### config.mk
export PLATFORM = ihp-sg13g2
export DESIGN_NAME = q_row_fetch
export DESIGN_NICKNAME = d
export VERILOG_FILES = /design/src/rtl/q_row_fetch.sv
export SDC_FILE = /design/constraint.sdc
export NUM_CORES = 1
export LEC_CHECK = 0
export ABC_AREA = 1
export BUFFER_PORTS_ARGS = -buffer_cell sg13g2_buf_2
export CAP_MARGIN = 20
export CORE_MARGIN = 20
export CORE_UTILIZATION = 57
export DETAILED_ROUTE_END_ITERATION = 10
export GPL_ROUTABILITY_DRIVEN = 0
export GPL_TIMING_DRIVEN = 1
export HOLD_SLACK_MARGIN = 0.03
export PLACE_DENSITY = 0.89
export REMOVE_ABC_BUFFERS = 1
export SLEW_MARGIN = 20
export SYNTH_ARGS = -nofsm -noshare
export SYNTH_HDL_FRONTEND = slang
export SYNTH_SLANG_ARGS = --single-unit
export TNS_END_PERCENT = 50
### constraint.sdc
create_clock -name clk -period 1.4 [get_ports clk]
set_input_delay 0.14 -clock clk [delete_from_list [all_inputs] [get_ports clk]]
set_output_delay 0.14 -clock clk [all_outputs]
set_load 0.01 [all_outputs]
### src/rtl/q_row_fetch.sv
// Fetches the four Q-values of one state from a synchronous RAM, tracks the signed max and its
// index, and publishes the row on registered outputs with a one-cycle valid pulse.
module q_row_fetch #(
   parameter int unsigned STATE_W = 6,
   parameter int unsigned Q_W     = 32
) (
   input  logic               clk,
   input  logic               rst,
   input  logic               start,
   input  logic [STATE_W-1:0] state,
   output logic               busy,
   output logic               mem_rd_en,
   output logic [STATE_W+1:0] mem_addr,
   input  logic [Q_W-1:0]     mem_rd_data,
   output logic [Q_W-1:0]     in0,
   output logic [Q_W-1:0]     in1,
   output logic [Q_W-1:0]     in2,
   output logic [Q_W-1:0]     in3,
   output logic [Q_W-1:0]     q_max,
   output logic [1:0]         qmax_idx,
   output logic               valid,
   output logic [11:0]        iteration
);

   typedef enum logic [1:0] {StIdle, StRead, StLast, StDone} st_e;

   st_e                st_q, st_d;
   logic [STATE_W-1:0] state_q, state_d;
   logic [1:0]         a_q, a_d;
   logic [1:0]         ad_q, ad_d;
   logic               cap_q, cap_d;
   logic               busy_q, busy_d;
   logic               rd_en_q, rd_en_d;
   logic [Q_W-1:0]     w_q [4];
   logic [Q_W-1:0]     w_d [4];
   logic [Q_W-1:0]     max_q, max_d;
   logic [1:0]         idx_q, idx_d;
   logic [Q_W-1:0]     out_q [4];
   logic [Q_W-1:0]     out_d [4];
   logic [Q_W-1:0]     qmax_q, qmax_d;
   logic [1:0]         qidx_q, qidx_d;
   logic               valid_q, valid_d;
   logic [11:0]        iter_q, iter_d;

   always_comb begin
      st_d    = st_q;
      state_d = state_q;
      a_d     = a_q;
      ad_d    = a_q;
      cap_d   = rd_en_q;
      busy_d  = busy_q;
      rd_en_d = rd_en_q;
      w_d     = w_q;
      max_d   = max_q;
      idx_d   = idx_q;
      out_d   = out_q;
      qmax_d  = qmax_q;
      qidx_d  = qidx_q;
      valid_d = 1'b0;
      iter_d  = iter_q;

      // Data for the read issued last cycle; strict compare keeps the lowest index on ties.
      if (cap_q) begin
         w_d[ad_q] = mem_rd_data;
         if (ad_q == 2'd0 || $signed(mem_rd_data) > $signed(max_q)) begin
            max_d = mem_rd_data;
            idx_d = ad_q;
         end
      end

      unique case (st_q)
         StIdle, StDone: begin
            st_d = StIdle;
            if (start) begin
               st_d    = StRead;
               state_d = state;
               a_d     = 2'd0;
               busy_d  = 1'b1;
               rd_en_d = 1'b1;
            end
         end
         StRead: begin
            a_d = a_q + 2'd1;
            if (a_q == 2'd3) begin
               rd_en_d = 1'b0;
               st_d    = StLast;
            end
         end
         StLast: begin
            // w[3] arrives this cycle, so the outputs take it straight from the RAM.
            st_d     = StDone;
            busy_d   = 1'b0;
            valid_d  = 1'b1;
            out_d[0] = w_q[0];
            out_d[1] = w_q[1];
            out_d[2] = w_q[2];
            out_d[3] = mem_rd_data;
            qmax_d   = max_d;
            qidx_d   = idx_d;
            if (iter_q != 12'hFFF) iter_d = iter_q + 12'd1;
         end
         default: st_d = StIdle;
      endcase
   end

   always_ff @(posedge clk) begin
      if (rst) begin
         st_q    <= StIdle;
         state_q <= '0;
         a_q     <= '0;
         ad_q    <= '0;
         cap_q   <= 1'b0;
         busy_q  <= 1'b0;
         rd_en_q <= 1'b0;
         for (int i = 0; i < 4; i++) begin
            w_q[i]   <= '0;
            out_q[i] <= '0;
         end
         max_q   <= '0;
         idx_q   <= '0;
         qmax_q  <= '0;
         qidx_q  <= '0;
         valid_q <= 1'b0;
         iter_q  <= '0;
      end else begin
         st_q    <= st_d;
         state_q <= state_d;
         a_q     <= a_d;
         ad_q    <= ad_d;
         cap_q   <= cap_d;
         busy_q  <= busy_d;
         rd_en_q <= rd_en_d;
         w_q     <= w_d;
         max_q   <= max_d;
         idx_q   <= idx_d;
         out_q   <= out_d;
         qmax_q  <= qmax_d;
         qidx_q  <= qidx_d;
         valid_q <= valid_d;
         iter_q  <= iter_d;
      end
   end

   assign busy      = busy_q;
   assign mem_rd_en = rd_en_q;
   assign mem_addr  = {state_q, a_q};
   assign in0       = out_q[0];
   assign in1       = out_q[1];
   assign in2       = out_q[2];
   assign in3       = out_q[3];
   assign q_max     = qmax_q;
   assign qmax_idx  = qidx_q;
   assign valid     = valid_q;
   assign iteration = iter_q;

endmodule

### ihp-sg13g2_excerpts/config.mk
# From ihp-sg13g2/config.mk (excerpt)
# A value set with ?= is a default, which the design's own settings replace.
export DONT_USE_CELLS += \
sg13g2_lgcp_1 \
sg13g2_sighold \
sg13g2_slgcp_1 \
sg13g2_dfrbp_2
export CORE_MARGIN ?= 17.5
export PLACE_DENSITY ?= 0.65
export MIN_ROUTING_LAYER    ?= Metal2
export MAX_ROUTING_LAYER    ?= Metal5
### ihp-sg13g2_excerpts/tech.lef
# From ihp-sg13g2/lef/sg13g2_tech.lef (excerpt)
LAYER Metal2
  TYPE ROUTING ;
  DIRECTION VERTICAL ;
  PITCH 0.48 ;
  WIDTH 0.20 ;
END Metal2
LAYER Metal3
  TYPE ROUTING ;
  DIRECTION HORIZONTAL ;
  PITCH 0.42 ;
  WIDTH 0.20 ;
END Metal3
LAYER Metal4
  TYPE ROUTING ;
  DIRECTION VERTICAL ;
  PITCH 0.48 ;
  WIDTH 0.20 ;
END Metal4
LAYER Metal5
  TYPE ROUTING ;
  DIRECTION HORIZONTAL ;
  PITCH 0.42 ;
  WIDTH 0.20 ;
END Metal5
# From ihp-sg13g2/lef/sg13g2_stdcell.lef (excerpt)
SITE CoreSite
  CLASS CORE ;
  SIZE 0.48 BY 3.78 ;
END CoreSite
### ihp-sg13g2_excerpts/setRC.tcl
# From ihp-sg13g2/setRC.tcl (excerpt)
# kohm/um and pF/um, for estimates until the routed wires are extracted.
set_layer_rc -layer Metal2 -resistance 2.53519E-03 -capacitance 1.69121E-04
set_layer_rc -layer Metal3 -resistance 1.54329E-03 -capacitance 1.82832E-04
set_layer_rc -layer Metal4 -resistance 6.31424E-04 -capacitance 1.66454E-04
set_layer_rc -layer Metal5 -resistance 6.84051E-04 -capacitance 8.57431E-05
set_wire_rc -signal -resistance 2.07259E-03 -capacitance 1.73072E-04
set_wire_rc -clock -resistance 2.48603E-03 -capacitance 1.44812E-04
### ihp-sg13g2_excerpts/cells.lib
/* Excerpt of the cell library that the flow read, with its values unchanged. Cells: for some kinds
   of gate, the type with the most total area after synthesis of the first run. Some cells of the
   worst setup path after synthesis of the first run are included. Delay tables are given for some
   arcs of that path. Further tables are examples, with their first few index points only. Other
   cells, attributes and tables are omitted. */
/* ihp-sg13g2/lib/sg13g2_stdcell_typ_1p20V_25C.lib */
library (sg13g2_stdcell_typ_1p20V_25C) {
  delay_model : table_lookup;
  capacitive_load_unit (1,pf);
  leakage_power_unit : "1pW";
  time_unit : "1ns";
  voltage_unit : "1V";
  nom_temperature : 25;
  nom_voltage : 1.2;
  operating_conditions (sg13g2_stdcell_typ_1p20V_25C) {
    process : 1;
    temperature : 25;
    voltage : 1.2;
  }
  power_lut_template (POWER_7x7ds1) {
    variable_1 : input_transition_time;
    variable_2 : total_output_net_capacitance;
  }
  lu_table_template (TIMING_DELAY_7x7ds1) {
    variable_1 : input_net_transition;
    variable_2 : total_output_net_capacitance;
  }
  power_lut_template (passive_POWER_7x1ds1) {
    variable_1 : input_transition_time;
  }
  cell (sg13g2_a21oi_1) {
    area : 9.072;
    cell_leakage_power : 114.477;
    pin (Y) {
      direction : "output";
      function : "!((A1*A2)+B1)";
      max_capacitance : 0.3;
    }
    pin (A1) {
      direction : "input";
      capacitance : 0.00301392;
    }
    pin (A2) {
      direction : "input";
      capacitance : 0.00304949;
    }
    pin (B1) {
      direction : "input";
      capacitance : 0.00287829;
    }
  }
  cell (sg13g2_buf_8) {
    area : 23.5872;
    pin (X) {
      direction : "output";
      function : "A";
      max_capacitance : 2.4;
      timing () {
        related_pin : "A";
        timing_sense : positive_unate;
        timing_type : combinational;
        cell_fall (TIMING_DELAY_7x7ds1) {
          index_1 ("0.0186, 0.0966, 0.174, 0.3294, 0.6408, 1.263, 2.5074");
          index_2 ("0.001, 0.1872, 0.312, 0.5184, 0.864, 1.44, 2.4");
          values ( \
            "0.0630408, 0.128584, 0.164302, 0.222447, 0.319423, 0.480942, 0.749679", \
            "0.100198, 0.166951, 0.202729, 0.260967, 0.357986, 0.519298, 0.787991", \
            "0.124937, 0.193854, 0.229647, 0.287936, 0.384826, 0.546217, 0.814808", \
            "0.160674, 0.234479, 0.270332, 0.328381, 0.425315, 0.58644, 0.855168", \
            "0.209615, 0.292884, 0.329405, 0.386781, 0.483137, 0.643491, 0.912004", \
            "0.270826, 0.368124, 0.405768, 0.465241, 0.5607, 0.720198, 0.98756", \
            "0.347584, 0.465706, 0.509064, 0.569767, 0.666411, 0.82741, 1.09411" \
          );
        }
      }
    }
    pin (A) {
      direction : "input";
      capacitance : 0.00856578;
    }
  }
  cell (sg13g2_dfrbpq_1) {
    area : 48.9888;
    cell_leakage_power : 510.516;
    pin (Q) {
      direction : "output";
      function : "IQ";
      max_capacitance : 0.3;
    }
    pin (CLK) {
      direction : "input";
      capacitance : 0.00276968;
      internal_power () {
        rise_power (passive_POWER_7x1ds1) {
          index_1 ("0.0186, 0.0966");
          values ( \
            "0.0110468, 0.0106605" \
          );
        }
      }
    }
    pin (D) {
      direction : "input";
      capacitance : 0.00141962;
    }
    pin (RESET_B) {
      direction : "input";
      capacitance : 0.00508666;
    }
    ff (IQ,IQN) {
      clear : "RESET_B'";
      clocked_on : "CLK";
      next_state : "D";
    }
  }
  cell (sg13g2_nor3_1) {
    area : 9.072;
    pin (Y) {
      direction : "output";
      function : "!(A+B+C)";
      max_capacitance : 0.3;
      timing () {
        related_pin : "C";
        timing_sense : negative_unate;
        timing_type : combinational;
        cell_rise (TIMING_DELAY_7x7ds1) {
          index_1 ("0.0186, 0.0966, 0.174, 0.3294, 0.6408, 1.263, 2.5074");
          index_2 ("0.001, 0.0234, 0.039, 0.0648, 0.108, 0.18, 0.3");
          values ( \
            "0.05497, 0.255903, 0.392517, 0.618077, 0.995398, 1.62475, 2.67217", \
            "0.079928, 0.28532, 0.42247, 0.648649, 1.02742, 1.6559, 2.70405", \
            "0.0963977, 0.315647, 0.452484, 0.678887, 1.0568, 1.68655, 2.73439", \
            "0.11943, 0.375461, 0.516709, 0.74326, 1.12112, 1.75048, 2.79877", \
            "0.152682, 0.473243, 0.633798, 0.873176, 1.25466, 1.88333, 2.93113", \
            "0.200094, 0.611651, 0.809913, 1.09075, 1.50509, 2.14683, 3.19143", \
            "0.268871, 0.802406, 1.05985, 1.41127, 1.91209, 2.6306, 3.7215" \
          );
        }
      }
    }
    pin (A) {
      direction : "input";
      capacitance : 0.00301098;
    }
    pin (B) {
      direction : "input";
      capacitance : 0.00302226;
    }
    pin (C) {
      direction : "input";
      capacitance : 0.00289876;
    }
  }
  cell (sg13g2_o21ai_1) {
    area : 9.072;
    cell_leakage_power : 126.64;
    pin (Y) {
      direction : "output";
      function : "!((A1+A2)*B1)";
      max_capacitance : 0.3;
      internal_power () {
        related_pin : "B1";
        rise_power (POWER_7x7ds1) {
          index_1 ("0.0186, 0.0966, 0.174");
          index_2 ("0.001, 0.0234, 0.039");
          values ( \
            "0.00172614, 0.00224959, 0.00224182", \
            "0.00156982, 0.00200902, 0.00204874", \
            "0.00172095, 0.00186158, 0.00200056" \
          );
        }
      }
    }
    pin (A1) {
      direction : "input";
      capacitance : 0.00337155;
    }
    pin (A2) {
      direction : "input";
      capacitance : 0.0033406;
    }
    pin (B1) {
      direction : "input";
      capacitance : 0.00320963;
    }
  }
}
Word-level counts from Yosys, hierarchy flattened --
Index checks and enable logic that the tools add are counted.
Word-level totals: flip-flop bits (word level) 352, latch bits 0, bits in writable memories 0, ROM bits 0, bits of input ports 41, output and inout bits 185, memories kept 0
Cells by class: $add $sub $neg 2, multipliers 0, div/mod/pow operators 0, magnitude comparators 3, equal/unequal tests 7, shift operators 0, mux-type cells 17, bitwise logic cells 1, reductions and logical operators 12
Operator list (count):
- $bwmux W128 | 1
- $mux W32 | 3
- $demux W32 S2 | 1
- $gt A32 B32 Y1 | 1
- $add A12 B1 Y12 const B | 1
- $ne A12 B12 Y1 const B | 1
- $mux W2 | 4
- $reduce_and A2 Y1 | 4
- $eq A2 B2 Y1 const B | 3
- $pmux W2 S3 | 1
- $logic_not A2 Y1 | 2
- $mux W1 | 4
- $ne A2 B2 Y1 const B | 2
- $pmux W1 S2 | 2
- $pmux W2 S2 | 1
- $reduce_bool A2 Y1 | 2
- $ge A3 B3 Y1 const B | 1
- $lt A3 B1 Y1 const B | 1
- $not A2 Y3 | 1
- $reduce_and A3 Y1 | 1
- $add A2 B1 Y2 const B | 1
- $eq A2 B1 Y1 const B | 1
- $reduce_or A2 Y1 | 1
- $logic_and A1 B1 Y1 | 1
- $logic_or A1 B1 Y1 | 1

Longest topological paths before layout --
Gate-level depths: netlist of the first run.
depth after elaboration 6, depth in mapped cells 19, gate-level depth less buffers 17

Worst setup path after synthesis of the first run --
OpenSTA, ideal clock, no wires.
path kind register -> register, start point register max_q[26], end point register qmax_q[10], in the netlist q_max[10], setup time 0.130 ns, arrival 1.199 ns, setup slack 0.071 ns, cell stages (with the launch flop) 16, cell sequence dfrbpq_1 > inv_2 > nand2_2 > nand3_1 > nor2_2 > nand3_1 > nor3_1 > nor3_2 > nand2_2 > nand2_2 > buf_8 > nand2_2 > buf_8 > nand2_2 > nand2_2 > a21oi_2
On the way: cells in the longest elaborated chain, start to end 4
Ends and longest elaborated chain:
- start: declaration | RTL line 36 | logic [Q_W-1:0] max_q, max_d;
- start signal: assignment | RTL line 134 | max_q <= max_d;
- $gt A32 B32 Y1 | RTL line 65 | if (ad_q == 2'd0 || $signed(mem_rd_data) > $signed(max_q)) begin
- $logic_or A1 B1 Y1 | RTL line 65
- $mux W32 | RTL line 65
- $mux W32 | RTL line 63 | if (cap_q) begin
- end signal: assignment | RTL line 137 | qmax_q <= qmax_d;
- end: declaration | RTL line 40 | logic [Q_W-1:0] qmax_q, qmax_d;
Every way passes these cells. A chain may end at the register's enable or synchronous reset.

Worst setup path after layout of the first run --
start point register max_q[5], end point register qmax_q[3], in the netlist q_max[3]
Same word-level chain as after synthesis.

The excerpt's cells in the synthesized netlist of the first run --
Instances and area:
- dfrbpq_1 | count 320, area of all instances 15676.4 um^2
- o21ai_1 | count 279, area of all instances 2531.1 um^2
- a21oi_1 | count 251, area of all instances 2277.1 um^2
- buf_8 | count 7, area of all instances 165.1 um^2
- nor3_1 | count 12, area of all instances 108.9 um^2
- types not in the excerpt (26) | count 630, area of all instances 5201.7 um^2
- total | count 1499, area of all instances 25960.2 um^2

Cell delays on the worst setup path before layout of the first run --
OpenSTA, ideal clock, no wires.
Start of the path: path kind register -> register, launch clock arrival 0.0000 ns
Arcs:
- dfrbpq_1 | pins CLK -> Q, edges rise -> rise, input slew 0.0000 ns, load capacitance 0.0089 pF, arc delay 0.1702 ns, output arrival 0.1702 ns
- inv_2 | pins A -> Y, edges rise -> fall, input slew 0.0474 ns, load capacitance 0.0084 pF, arc delay 0.0340 ns, output arrival 0.2043 ns
- nand2_2 | pins A -> Y, edges fall -> rise, input slew 0.0239 ns, load capacitance 0.0062 pF, arc delay 0.0294 ns, output arrival 0.2337 ns
- nand3_1 | pins C -> Y, edges rise -> fall, input slew 0.0236 ns, load capacitance 0.0087 pF, arc delay 0.1052 ns, output arrival 0.3389 ns
- nor2_2 | pins A -> Y, edges fall -> rise, input slew 0.0951 ns, load capacitance 0.0088 pF, arc delay 0.0880 ns, output arrival 0.4269 ns
- nand3_1 | pins B -> Y, edges rise -> fall, input slew 0.0628 ns, load capacitance 0.0056 pF, arc delay 0.0971 ns, output arrival 0.5240 ns
- nor3_1 | pins C -> Y, edges fall -> rise, input slew 0.0846 ns, load capacitance 0.0058 pF, arc delay 0.1195 ns, output arrival 0.6435 ns
- nor3_2 | pins B -> Y, edges rise -> fall, input slew 0.1191 ns, load capacitance 0.0055 pF, arc delay 0.0651 ns, output arrival 0.7086 ns
- nand2_2 | pins B -> Y, edges fall -> rise, input slew 0.0398 ns, load capacitance 0.0086 pF, arc delay 0.0430 ns, output arrival 0.7515 ns
- nand2_2 | pins A -> Y, edges rise -> fall, input slew 0.0347 ns, load capacitance 0.0084 pF, arc delay 0.0491 ns, output arrival 0.8006 ns
- buf_8 | pins A -> X, edges fall -> fall, input slew 0.0420 ns, load capacitance 0.0246 pF, arc delay 0.0826 ns, output arrival 0.8832 ns
- nand2_2 | pins A -> Y, edges fall -> rise, input slew 0.0256 ns, load capacitance 0.0349 pF, arc delay 0.0727 ns, output arrival 0.9559 ns
- buf_8 | pins A -> X, edges rise -> rise, input slew 0.0854 ns, load capacitance 0.0568 pF, arc delay 0.1104 ns, output arrival 1.0663 ns
- nand2_2 | pins A -> Y, edges rise -> fall, input slew 0.0439 ns, load capacitance 0.0055 pF, arc delay 0.0451 ns, output arrival 1.1114 ns
- nand2_2 | pins A -> Y, edges fall -> rise, input slew 0.0337 ns, load capacitance 0.0115 pF, arc delay 0.0403 ns, output arrival 1.1517 ns
- a21oi_2 | pins A1 -> Y, edges rise -> fall, input slew 0.0472 ns, load capacitance 0.0014 pF, arc delay 0.0472 ns, output arrival 1.1989 ns
End of the path: arrival 1.1989 ns, required time 1.2702 ns, setup slack 0.0714 ns

==> run metrics, run 1 <==
violated checks setup timing; clock sink total 320; placed insts 2247; Post-Layout Cell Count 2307; Metal3 WL 24.1 mm; worst skew pair latency 310 ps; sequential-to-total area share from yosys stat 60.4%; CP required 1580 ps; most frequent CP cell nand2_2; Yosys top cell area share 60.4%; via count 12800; Crit-path slowest cell dfrbpq_1; Critical Path End Type register; highest clock rate 640 MHz; Die ar. 64200 um2; global-route wire length before repair 90.7 mm; RSZ-0062 raised after global routing true; Worst Path Arrival 1750 ps; CTS max path bufs 3; area leader, netlist dfrbpq_1; Fin. Hold Viols 0; Vias per Instance 5.53; TritonRoute pass-1 iters 4; Synth area leaders dfrbpq_1 (60%), o21ai_1 (9.7%), a21oi_1 (8.8%); Leak 0.878 uW; # diodes 0; Slew Limit Headroom 89.2%; synth-to-layout area growth 33.0%; Tmin final 1560 ps; max-cap viol count 0; Mapped Area 26000 um2; register bit count reported by yosys 320; wl on Metal2 33.0 mm; CP cell instances inv_2 > o21ai_1 > buf_1 > nor2_1 > nand4_1 > nor2_1 > and2_2 > a21oi_2 > nand2_2 > nand2_2 > buf_8 > buf_16 > nand2_2 > nand2_2 > a21oi_2; Slew Limit Fails 0; min-delay worst type in -> reg; post-synthesis cell count 1499; initial antenna violation count 0; Post-Route WL 59.4 mm; Antenna Nets Post-Route 0; Overall Power 24100 uW; initial DRC count 850; CTS Buf Count 49; yosys warns 1; clock root buffer buf_8; TAP cells 0; reg-to-reg slack, setup -160 ps; crit path kind reg -> reg; CTS tree built; pwr/cell area 698 nW/um2; max-fanout violation count 0; Clock Skew 11.8 ps; setup TNS -9150 ps; core area 44300 um2; fin worst setup slack -164 ps; num rows 55; Worst path max stage delay 170 ps; IO Port Bufs 225; Finish-stage setup viols 76; H-tree levels 3; Least-Margin Pin Slew 271 ps; critical path peak fanout 8; vias in the first global route 12800; number of remaining DRC errors 0; hpwl dp 45.7 mm; clock transition time at the flip-flop clock pins of the worst setup and hold paths 30 ps; Die H 253 um; share of cells above drive strength 1 23.2%; gr usage total 11.8%; total congestion overflow 0; Worst Setup Start Kind register; fillers 1708; Synth Area per Inst 17.3 um2; largest net degree at the start of global routing 9; Metal4 routed WL 2.39 mm; Distinct cells, synth 31; DR WL/cell 25.8 um; effective utilization at floorplan 58.6%; # nets final 2350; Final Cycle Share 112%; status finished with violations; peak supply drop 0.0181 V; die width 253 um; # IOs 226
synthesized netlist by cell type, drive strengths merged:
cell type / number
a21oi: 283
a221oi: 1
a22oi: 6
and2: 2
and3: 1
buf: 109
dfrbpq: 320
inv: 183
nand2: 144
nand2b: 2
nand3: 44
nand4: 3
nor2: 79
nor2b: 15
nor3: 16
nor4: 1
o21ai: 279
or2: 1
tiehi: 1
xnor2: 5
xor2: 4
path summary, 6_finish.rpt:
check,to,from,cells after the start
worst min-delay path,idx_q[1]$_SDFF_PP0_,rst,2
worst max register to register,q_max[3]$_SDFFE_PP0P_,max_q[5]$_SDFF_PP0_,15
worst max-delay path,q_max[3]$_SDFFE_PP0P_,max_q[5]$_SDFF_PP0_,15
worst min register to register,in2[15]$_SDFFE_PP0P_,w_q[47]$_SDFFE_PP0P_,2
worst max-delay path, delay by kind of cell (launching register included):
family / cells / cell delay, ps
simple gates: 8 / 710
compound gates: 3 / 220
flops: 1 / 170
buf+inv: 4 / 320
flip-flops by register name, summed over array words and instances, names as in the netlist:
name and cells:
mem_rd_en 1, state_q 6, in2 32, cap_q 1, iteration 12, a_q 2
in0 32, idx_q 2, w_q 96, ad_q 2, st_q 2, in3 32
qmax_idx 2, q_max 32, max_q 32, busy 1, in1 32, valid 1
per-layer routing:
| layer | vias up | global-route usage (%) | share of wire [%] |
|---|---|---|---|
| Metal1 | 6541 | - | - |
| Metal2 | 5795 | 31.6 | 55 |
| Metal3 | 421 | 17.0 | 41 |
| Metal4 | 0 | 0.417 | 4.0 |
| Metal5 | - | 0 | 0 |
stage by stage:
step           setup slack [ps]  cell area [um2]  util, %  hold WS (ps)
2_1_floorplan             -7570            27400        -           193
3_3_place_gp               -165            32100     72.5           271
3_5_place_dp               -226            32100     72.5           278
4_1_cts                    -135            34400     77.7          33.2
5_1_grt                    -278            34500     77.9          38.9
6_report                   -164            34500     77.9          46.4
final cells by class:
| type | count | area [um2] | share of cell area, % |
|---|---|---|---|
| clock buffers | 49 | 2030 | 5.87 |
| inverters | 183 | 1060 | 3.08 |
| multi-input cells | 886 | 8420 | 24.4 |
| flip-flops and latches | 320 | 15700 | 45.4 |
| tie cells | 320 | 2320 | 6.73 |
| repair buffers | 549 | 5010 | 14.5 |
layout by cell type, fill, tap and decap left out, drive strengths merged, types with 5 or more instances in the layout:
master,n
buf,594
tiehi,320
dfrbpq,320
a21oi,283
o21ai,279
inv,183
nand2,144
nor2,79
nand3,44
nor3,16
nor2b,15
a22oi,6
xnor2,5
cells by family after synthesis:
kind of cell,share of synthesized area [%]
other,0.0280
buffers and inverters,7.61
DFF,60.4
and+or+nand+nor,10.9
AOI/OAI and AO/OA,20.6
xor gates and xnor gates,0.503
what timing repair did:
item | CTS | global route
hold endpoints to repair | 3 | 1
resized for setup | 26 | 20
hold buffers | 3 | 1
pin swaps | 21 | 12
endpoints found under the setup margin | 76 | 84
setup buffers | 6 | 3
power breakdown:
group          internal, uW  switching, uW
clock                  4610           2560
combinational          1200           1850
sequential            13600            315
Note: power is estimated with default switching activity, not from simulation.
==> run 2, diff against run 1 <==
- BUFFER_PORTS_ARGS: -buffer_cell sg13g2_buf_2 -> -buffer_cell sg13g2_buf_1
==> run 2 against run 1 <==
Against the previous run: the run still ends with setup timing unresolved; critical path depth increased by 1; sequential share of layout area grew 0.53 points; clock power about the same; cell area fell by 1.2%; clock skew decreased by 2.6 ps; total power fell by 0.50%; first-iteration DRC count down 12%; highest routed layer unchanged.
==> run metrics, run 2 (synthesis results as in run 1) <==
Hold Path End state_q[0]$_SDFFE_PP0P_ (was idx_q[1]$_SDFF_PP0_); reg-to-reg slack, setup -220 ps (was -160 ps); share of cells above drive strength 1 13.7% (was 23.2%); gr usage total 11.8% (about the same); CTS max path bufs 3 (unchanged); commonest non-fill, non-tap cell in the layout buf_1 (was tiehi); clock sink total 320 (unchanged); Die ar. 64200 um2 (unchanged); die width 253 um (unchanged); CP required 1580 ps (about the same); effective utilization at floorplan 58.6% (unchanged); Antenna Nets Post-Route 0 (unchanged); GR Layer Usage Metal4 0.282% (was 0.417%); CTS Buf Count 49 (unchanged); Worst Setup Start Kind register (unchanged); Layout Utilization 77.0% (was 77.9%); vias in the first global route 12800 (about the same); Least-Margin Pin Slew 331 ps (was 271 ps); core area 44300 um2 (unchanged); crit path kind reg -> reg (unchanged); max-cap viol count 0 (unchanged); Final Cycle Share 115% (was 112%); max reg flops 96 (unchanged); Slew Limit Headroom 86.8% (was 89.2%); IO Port Bufs 225 (unchanged); Reg-to-Reg Start max_q[24]$_SDFF_PP0_ (was max_q[5]$_SDFF_PP0_); most frequent CP cell nand2_2 (unchanged); Worst Path Arrival 1790 ps (was 1750 ps); hold_sp state[0] (was rst); max-fanout violation count 0 (unchanged); num rows 55 (unchanged); Metal2 Resource Use GR 31.3% (was 31.6%); fillers 1749 (was 1708); Biggest register w_q (unchanged); TAP cells 0 (unchanged); Hold Path Stages 3 (was 2); RSZ-0062 raised after global routing true (unchanged); total congestion overflow 0 (unchanged); R2R cell count 16 (was 15); Clock Skew 9.23 ps (was 11.8 ps); status finished with violations (unchanged); Metal3 Use GR 17.4% (was 17.0%); Critical Path End Type register (unchanged); initial antenna violation count 0 (unchanged); Finish-stage setup viols 76 (unchanged); via count 12800 (about the same); Worst Path Buf+Inv 4 (unchanged); peak supply drop 0.0199 V (was 0.0181 V); clock transition time at the flip-flop clock pins of the worst setup and hold paths 30 ps (about the same); TritonRoute pass-1 iters 4 (unchanged); CP top delay family simple AND/OR/NAND/NOR gates (unchanged); critical path peak fanout 8 (unchanged); Leak 0.881 uW (was 0.878 uW); worst skew pair latency 300 ps (was 310 ps); # diodes 0 (unchanged); Worst path max stage delay 190 ps (was 170 ps); clock root buffer buf_8 (unchanged); min-delay worst type in -> reg (unchanged); # IOs 226 (unchanged); largest net degree at the start of global routing 9 (unchanged); Vias per Instance 5.55 (was 5.53); number of remaining DRC errors 0 (unchanged); Die H 253 um (unchanged); global-route wire length before repair 90.4 mm (was 90.7 mm); # nets final 2357 (was 2350); GR peak layer Metal2 (unchanged); Slew Limit Fails 0 (unchanged); DR WL/cell 25.5 um (was 25.8 um); highest clock rate 619 MHz (was 640 MHz); synth-to-layout area growth 31.4% (was 33.0%); CTS tree built (unchanged); r2r endpoint q_max[26]$_SDFFE_PP0P_ (was q_max[3]$_SDFFE_PP0P_); Fin. Hold Viols 0 (unchanged); fin worst setup slack -215 ps (was -164 ps); Place WS -211 ps (was -226 ps); H-tree levels 3 (unchanged); Crit-path slowest cell dfrbpq_1 (unchanged); Tmin final 1620 ps (was 1560 ps); highest-count cells in the layout ignoring fill and taps buf_1 (491), tiehi (320), dfrbpq_1 (316) (was tiehi (320), dfrbpq_1 (315), o21ai_1 (279)); initial DRC count 748 (was 850); hpwl dp 45.4 mm (was 45.7 mm); pwr/cell area 703 nW/um2 (was 698 nW/um2); CP cell instances buf_1 > nand2_2 > nand3_1 > nor2_2 > buf_2 > nand2_2 > nor3_2 > and2_1 > a21oi_2 > nand2_2 > nand2_2 > buf_8 > buf_8 > nand2_2 > nand2_2 > a21oi_2 (was inv_2 > o21ai_1 > buf_1 > nor2_1 > nand4_1 > nor2_1 > and2_2 > a21oi_2 > nand2_2 > nand2_2 > buf_8 > buf_16 > nand2_2 > nand2_2 > a21oi_2); violated checks setup timing (unchanged); Post-Route WL 59.0 mm (was 59.4 mm)
-- run 2: area by class of cell --
type | instances | area [um2] | area share (%)
Clock buffer | 49 | 2030 | 5.94
Inverter | 183 | 1070 | 3.12
Multi-Input combinational cell | 886 | 8440 | 24.7
Sequential cell | 320 | 15700 | 46.0
Timing Repair Buffer | 556 | 4590 | 13.4
Tie cell | 320 | 2320 | 6.81
-- run 2: worst reg2reg max path: stages, from the launching register on --
cell      delay (ps)
dfrbpq_1         190
buf_1             90
nand2_2           50
nand3_1          120
nor2_2            90
buf_2             90
nand2_2           60
nor3_2            90
and2_1           120
a21oi_2           70
nand2_2           70
nand2_2           80
buf_8            110
buf_8             80
nand2_2           40
nand2_2           80
a21oi_2           80
-- run 2: layer usage --
layer	vias up	wire length, um
Metal2	5867	32400
Metal1	6555	-
Metal5	-	0
Metal3	415	24200
Metal4	0	2400
-- run 2: timing repair --
item	4_1_cts	5_1_grt
pin swaps	12	10
endpoints found under the hold margin	3	0
hold buffers	3	0
endpoints found under the setup margin	74	78
cloned	0	0
setup buffers	12	4
gates resized for setup	30	23
-- run 2: how the worst max path moves through the flow --
stage / startpoint / end / cells after the start
after global placement: mem_rd_data[26] / q_max[0]$_SDFFE_PP0P_ / 19
after detailed placement: mem_rd_data[10] / q_max[5]$_SDFFE_PP0P_ / 17
after floorplan: st_q[1]$_SDFFE_PP0P_ / iteration[1]$_SDFFE_PP0P_ / 8
after global routing: max_q[24]$_SDFF_PP0_ / q_max[14]$_SDFFE_PP0P_ / 17
after CTS: max_q[25]$_SDFF_PP0_ / q_max[14]$_SDFFE_PP0P_ / 16
final: max_q[24]$_SDFF_PP0_ / q_max[26]$_SDFFE_PP0P_ / 16
-- run 2: per-stage QoR --
stage / power, uW / TNS (ps) / cell area [um2] / hold WS, ps / std cells
6_report: 24000 / -12700 / 34100 / 48.9 / 2314
2_1_floorplan: 15500 / -1472710 / 27400 / 193 / 1709
4_1_cts: 23900 / -8020 / 34000 / 32.4 / 2310
5_1_grt: 24700 / -21130 / 34100 / 34.6 / 2314
3_3_place_gp: 16600 / -10700 / 31600 / 274 / 2245
3_5_place_dp: 16700 / -12110 / 31600 / 277 / 2246
-- run 2: power by group --
part           internal (uW)  switching, uW  total [uW]
sequential             13600            303       13900
combinational           1090           1860        2950
clock                   4610           2550        7160
==> run 3, diff against run 2 <==
--- a/config.mk
+++ b/config.mk
@@ -7,4 +7,5 @@
 export LEC_CHECK = 0
 export ABC_AREA = 1
+export ABC_CLOCK_PERIOD_IN_PS = 1400
 export BUFFER_PORTS_ARGS = -buffer_cell sg13g2_buf_1
 export CAP_MARGIN = 20
@@ -21,3 +22,2 @@
 export SYNTH_HDL_FRONTEND = slang
 export SYNTH_SLANG_ARGS = --single-unit
-export TNS_END_PERCENT = 50
==> constraint.sdc (replaced) <==
create_clock -name clk -period 1.4 [get_ports clk]
set_input_delay 0.21 -clock clk [delete_from_list [all_inputs] [get_ports clk]]
set_output_delay 0.21 -clock clk [all_outputs]
set_load 0.01 [all_outputs]
==> run 3 against run 2 <==
Against the previous run: the flow still finishes with violations (setup timing); sequential power barely moved; non-clock buffer count fell by 2; wire length fell by 0.84%; critical path depth did not move; core utilization fell by 0.098 points; fmax fell by 1.7%; first-iteration DRC count fell by 7.1%; critical path type unchanged; worst hold slack improved by 61 ps; largest cell class unchanged; register-to-register slack got worse by 30 ps; clock skew fell by 2.5 ps; sequential share of layout area rose by 0.069 points.
==> run metrics, run 3 (synthesis results as in run 1) <==
status finished with violations (unchanged); violated checks setup timing (unchanged); Place WS -327 ps (was -211 ps); RSZ-0062 raised after global routing true (unchanged); share of cells above drive strength 1 13.4% (was 13.7%); # IOs 226 (unchanged); design area 34100 um2 (about the same); reg-to-reg slack, setup -240 ps (was -220 ps); DR WL/cell 25.3 um (was 25.5 um); multi-input logic area 8430 um2 (was 8440 um2); core area 44300 um2 (unchanged); critical path peak fanout 7 (was 8); crit path from max_q[12]$_SDFF_PP0_ (was max_q[24]$_SDFF_PP0_); pwr/cell area 703 nW/um2 (about the same); CP required 1580 ps (about the same); crit path kind reg -> reg (unchanged); via count 12800 (about the same); CTS Buf Count 49 (unchanged); commonest non-fill, non-tap cell in the layout buf_1 (unchanged); Layout Utilization 76.9% (was 77.0%); Vias per Instance 5.54 (was 5.55); clock root buffer buf_8 (unchanged); highest clock rate 609 MHz (was 619 MHz); global-route wire length before repair 89.0 mm (was 90.4 mm); gr usage total 11.7% (was 11.8%); hpwl dp 45.0 mm (was 45.4 mm); Biggest register w_q (unchanged); net switching power figure 4710 uW (was 4720 uW); wl on Metal2 31.7 mm (was 32.4 mm); Reg-to-Reg Start max_q[12]$_SDFF_PP0_ (was max_q[24]$_SDFF_PP0_); effective utilization at floorplan 58.6% (unchanged); number of remaining DRC errors 0 (unchanged); Critical Path End Type register (unchanged); Pint 19300 uW (about the same); Tmin final 1640 ps (was 1620 ps); CTS Hold Bufs 0 (was 3); total congestion overflow 0 (unchanged); initial DRC count 695 (was 748); Worst Setup Start Kind register (unchanged); Critical Path End q_max[28]$_SDFFE_PP0P_ (was q_max[26]$_SDFFE_PP0P_); max-fanout violation count 0 (unchanged); placed insts 2236 (was 2246); IO Port Bufs 225 (unchanged); initial antenna violation count 0 (unchanged); fillers 1783 (was 1749); Min Hold Slack 110 ps (was 48.9 ps); R2R cell count 16 (unchanged); Clock Skew 6.77 ps (was 9.23 ps); part of the power in registers 57.9% (was 57.8%); Slew Limit Fails 0 (unchanged); highest-count cells in the layout ignoring fill and taps buf_1 (497), tiehi (320), dfrbpq_1 (314) (was buf_1 (491), tiehi (320), dfrbpq_1 (316)); # nets final 2355 (was 2357); Slew Limit Headroom 85.8% (was 86.8%); r2r endpoint q_max[28]$_SDFFE_PP0P_ (was q_max[26]$_SDFFE_PP0P_); largest net degree at the start of global routing 9 (unchanged); Metal3 WL 24.3 mm (was 24.2 mm); min-delay worst type in -> reg (unchanged); clock power share 29.9% (about the same); TritonRoute pass-1 iters 4 (unchanged); Leak 0.878 uW (was 0.881 uW); peak supply drop 0.0261 V (was 0.0199 V); Finish-stage setup viols 68 (was 76); max reg flops 96 (unchanged); register area 15700 um2 (about the same); Comb power frac 12.3% (about the same); worst skew pair latency 310 ps (was 300 ps); clock sink total 320 (unchanged); Metal4 routed WL 2.40 mm (about the same); synth-to-layout area growth 31.3% (was 31.4%); # diodes 0 (unchanged); Final Cycle Share 117% (was 115%); uppermost layer routed Metal5 (was Metal4); max-cap viol count 0 (unchanged); fin worst setup slack -243 ps (was -215 ps); CTS tree built (unchanged); clock transition time at the flip-flop clock pins of the worst setup and hold paths 30 ps (about the same); vias in the first global route 12600 (was 12800); TAP cells 0 (unchanged); Die H 253 um (unchanged); Least-Margin Pin Slew 357 ps (was 331 ps); Post-Layout Cell Count 2312 (was 2314); die width 253 um (unchanged); Antenna Nets Post-Route 0 (unchanged); num rows 55 (unchanged); Fin. Hold Viols 0 (unchanged); CTS max path bufs 3 (unchanged); Switching Fraction 19.6% (was 19.7%); Post-Route WL 58.5 mm (was 59.0 mm); Placed Area 31600 um2 (about the same); H-tree levels 3 (unchanged); Die ar. 64200 um2 (unchanged); Worst Path Arrival 1820 ps (was 1790 ps)
==> run 3: changes by cell type in the layout (fill, tap and decap cells not counted), sizes merged <==
cell and delta:
buf +1, dlygate4sd3 -3
==> run 3: stage by stage <==
step / total power (uW) / setup TNS (ps)
4_1_cts: 23900 / -8090
3_3_place_gp: 16600 / -14450
6_report: 24000 / -13950
2_1_floorplan: 15500 / -1479430
3_5_place_dp: 16700 / -19310
5_1_grt: 24700 / -25520
==> run 3: critical path, stage by stage (launching register included) <==
cell and delay (ps):
dfrbpq_2 190, xnor2_1 130, nand2b_1 120, nor3_2 170
nand2_1 110, nor2_2 70, nand2_2 60, nand2_2 50
nand2_2 50, nand2_2 50, nand2_2 90, nand2_2 70
buf_8 110, buf_16 80, nand2_2 50, nand2_2 60
a21oi_2 60
==> run 3: how the worst min path moves through the flow <==
| stage | start | to | slack [ps] | cells after the start |
|---|---|---|---|---|
| floorplan | rst | a_q[1]$_SDFFE_PP0P_ | 260 | 1 |
| global placement | w_q[118]$_SDFFE_PP0P_ | in0[22]$_SDFFE_PP0P_ | 270 | 2 |
| detailed placement | state_q[5]$_SDFFE_PP0P_ | state_q[5]$_SDFFE_PP0P_ | 280 | 2 |
| CTS | state[0] | state_q[0]$_SDFFE_PP0P_ | 90 | 3 |
| global route | state[5] | state_q[5]$_SDFFE_PP0P_ | 90 | 3 |
| finish | state[0] | state_q[0]$_SDFFE_PP0P_ | 110 | 3 |
==> run 3: cell type report <==
type | instances | area share (%)
Sequential cell | 320 | 46.0
Inverter | 183 | 3.11
Clock buffer | 49 | 5.95
Timing Repair Buffer | 554 | 13.4
Tie cell | 320 | 6.81
Multi-Input combinational cell | 886 | 24.7
==> run 3: timing repair <==
action | in CTS | in global routing
cloned | 0 | 0
setup endpoints to repair | 77 | 78
hold endpoints to repair | 0 | 0
pin swaps | 14 | 16
resized for setup | 26 | 22
setup buffers | 14 | 14
==> run 3: layer usage <==
| metal | vias to the layer above | GRT usage, % |
|---|---|---|
| Metal1 | 6561 | - |
| Metal2 | 5824 | 30.8 |
| Metal3 | 409 | 17.2 |
| Metal4 | 10 | 0.188 |
| Metal5 | - | 0 |
==> run 3: power groups by stage <==
stage	sequential, uW	clock [uW]	combinational [uW]
5_1_grt	13900	7500	3240
4_1_cts	13900	7190	2880
3_5_place_dp	14000	0	2770
3_3_place_gp	13900	0	2660
6_report	13900	7160	2940
2_1_floorplan	13900	0	1650
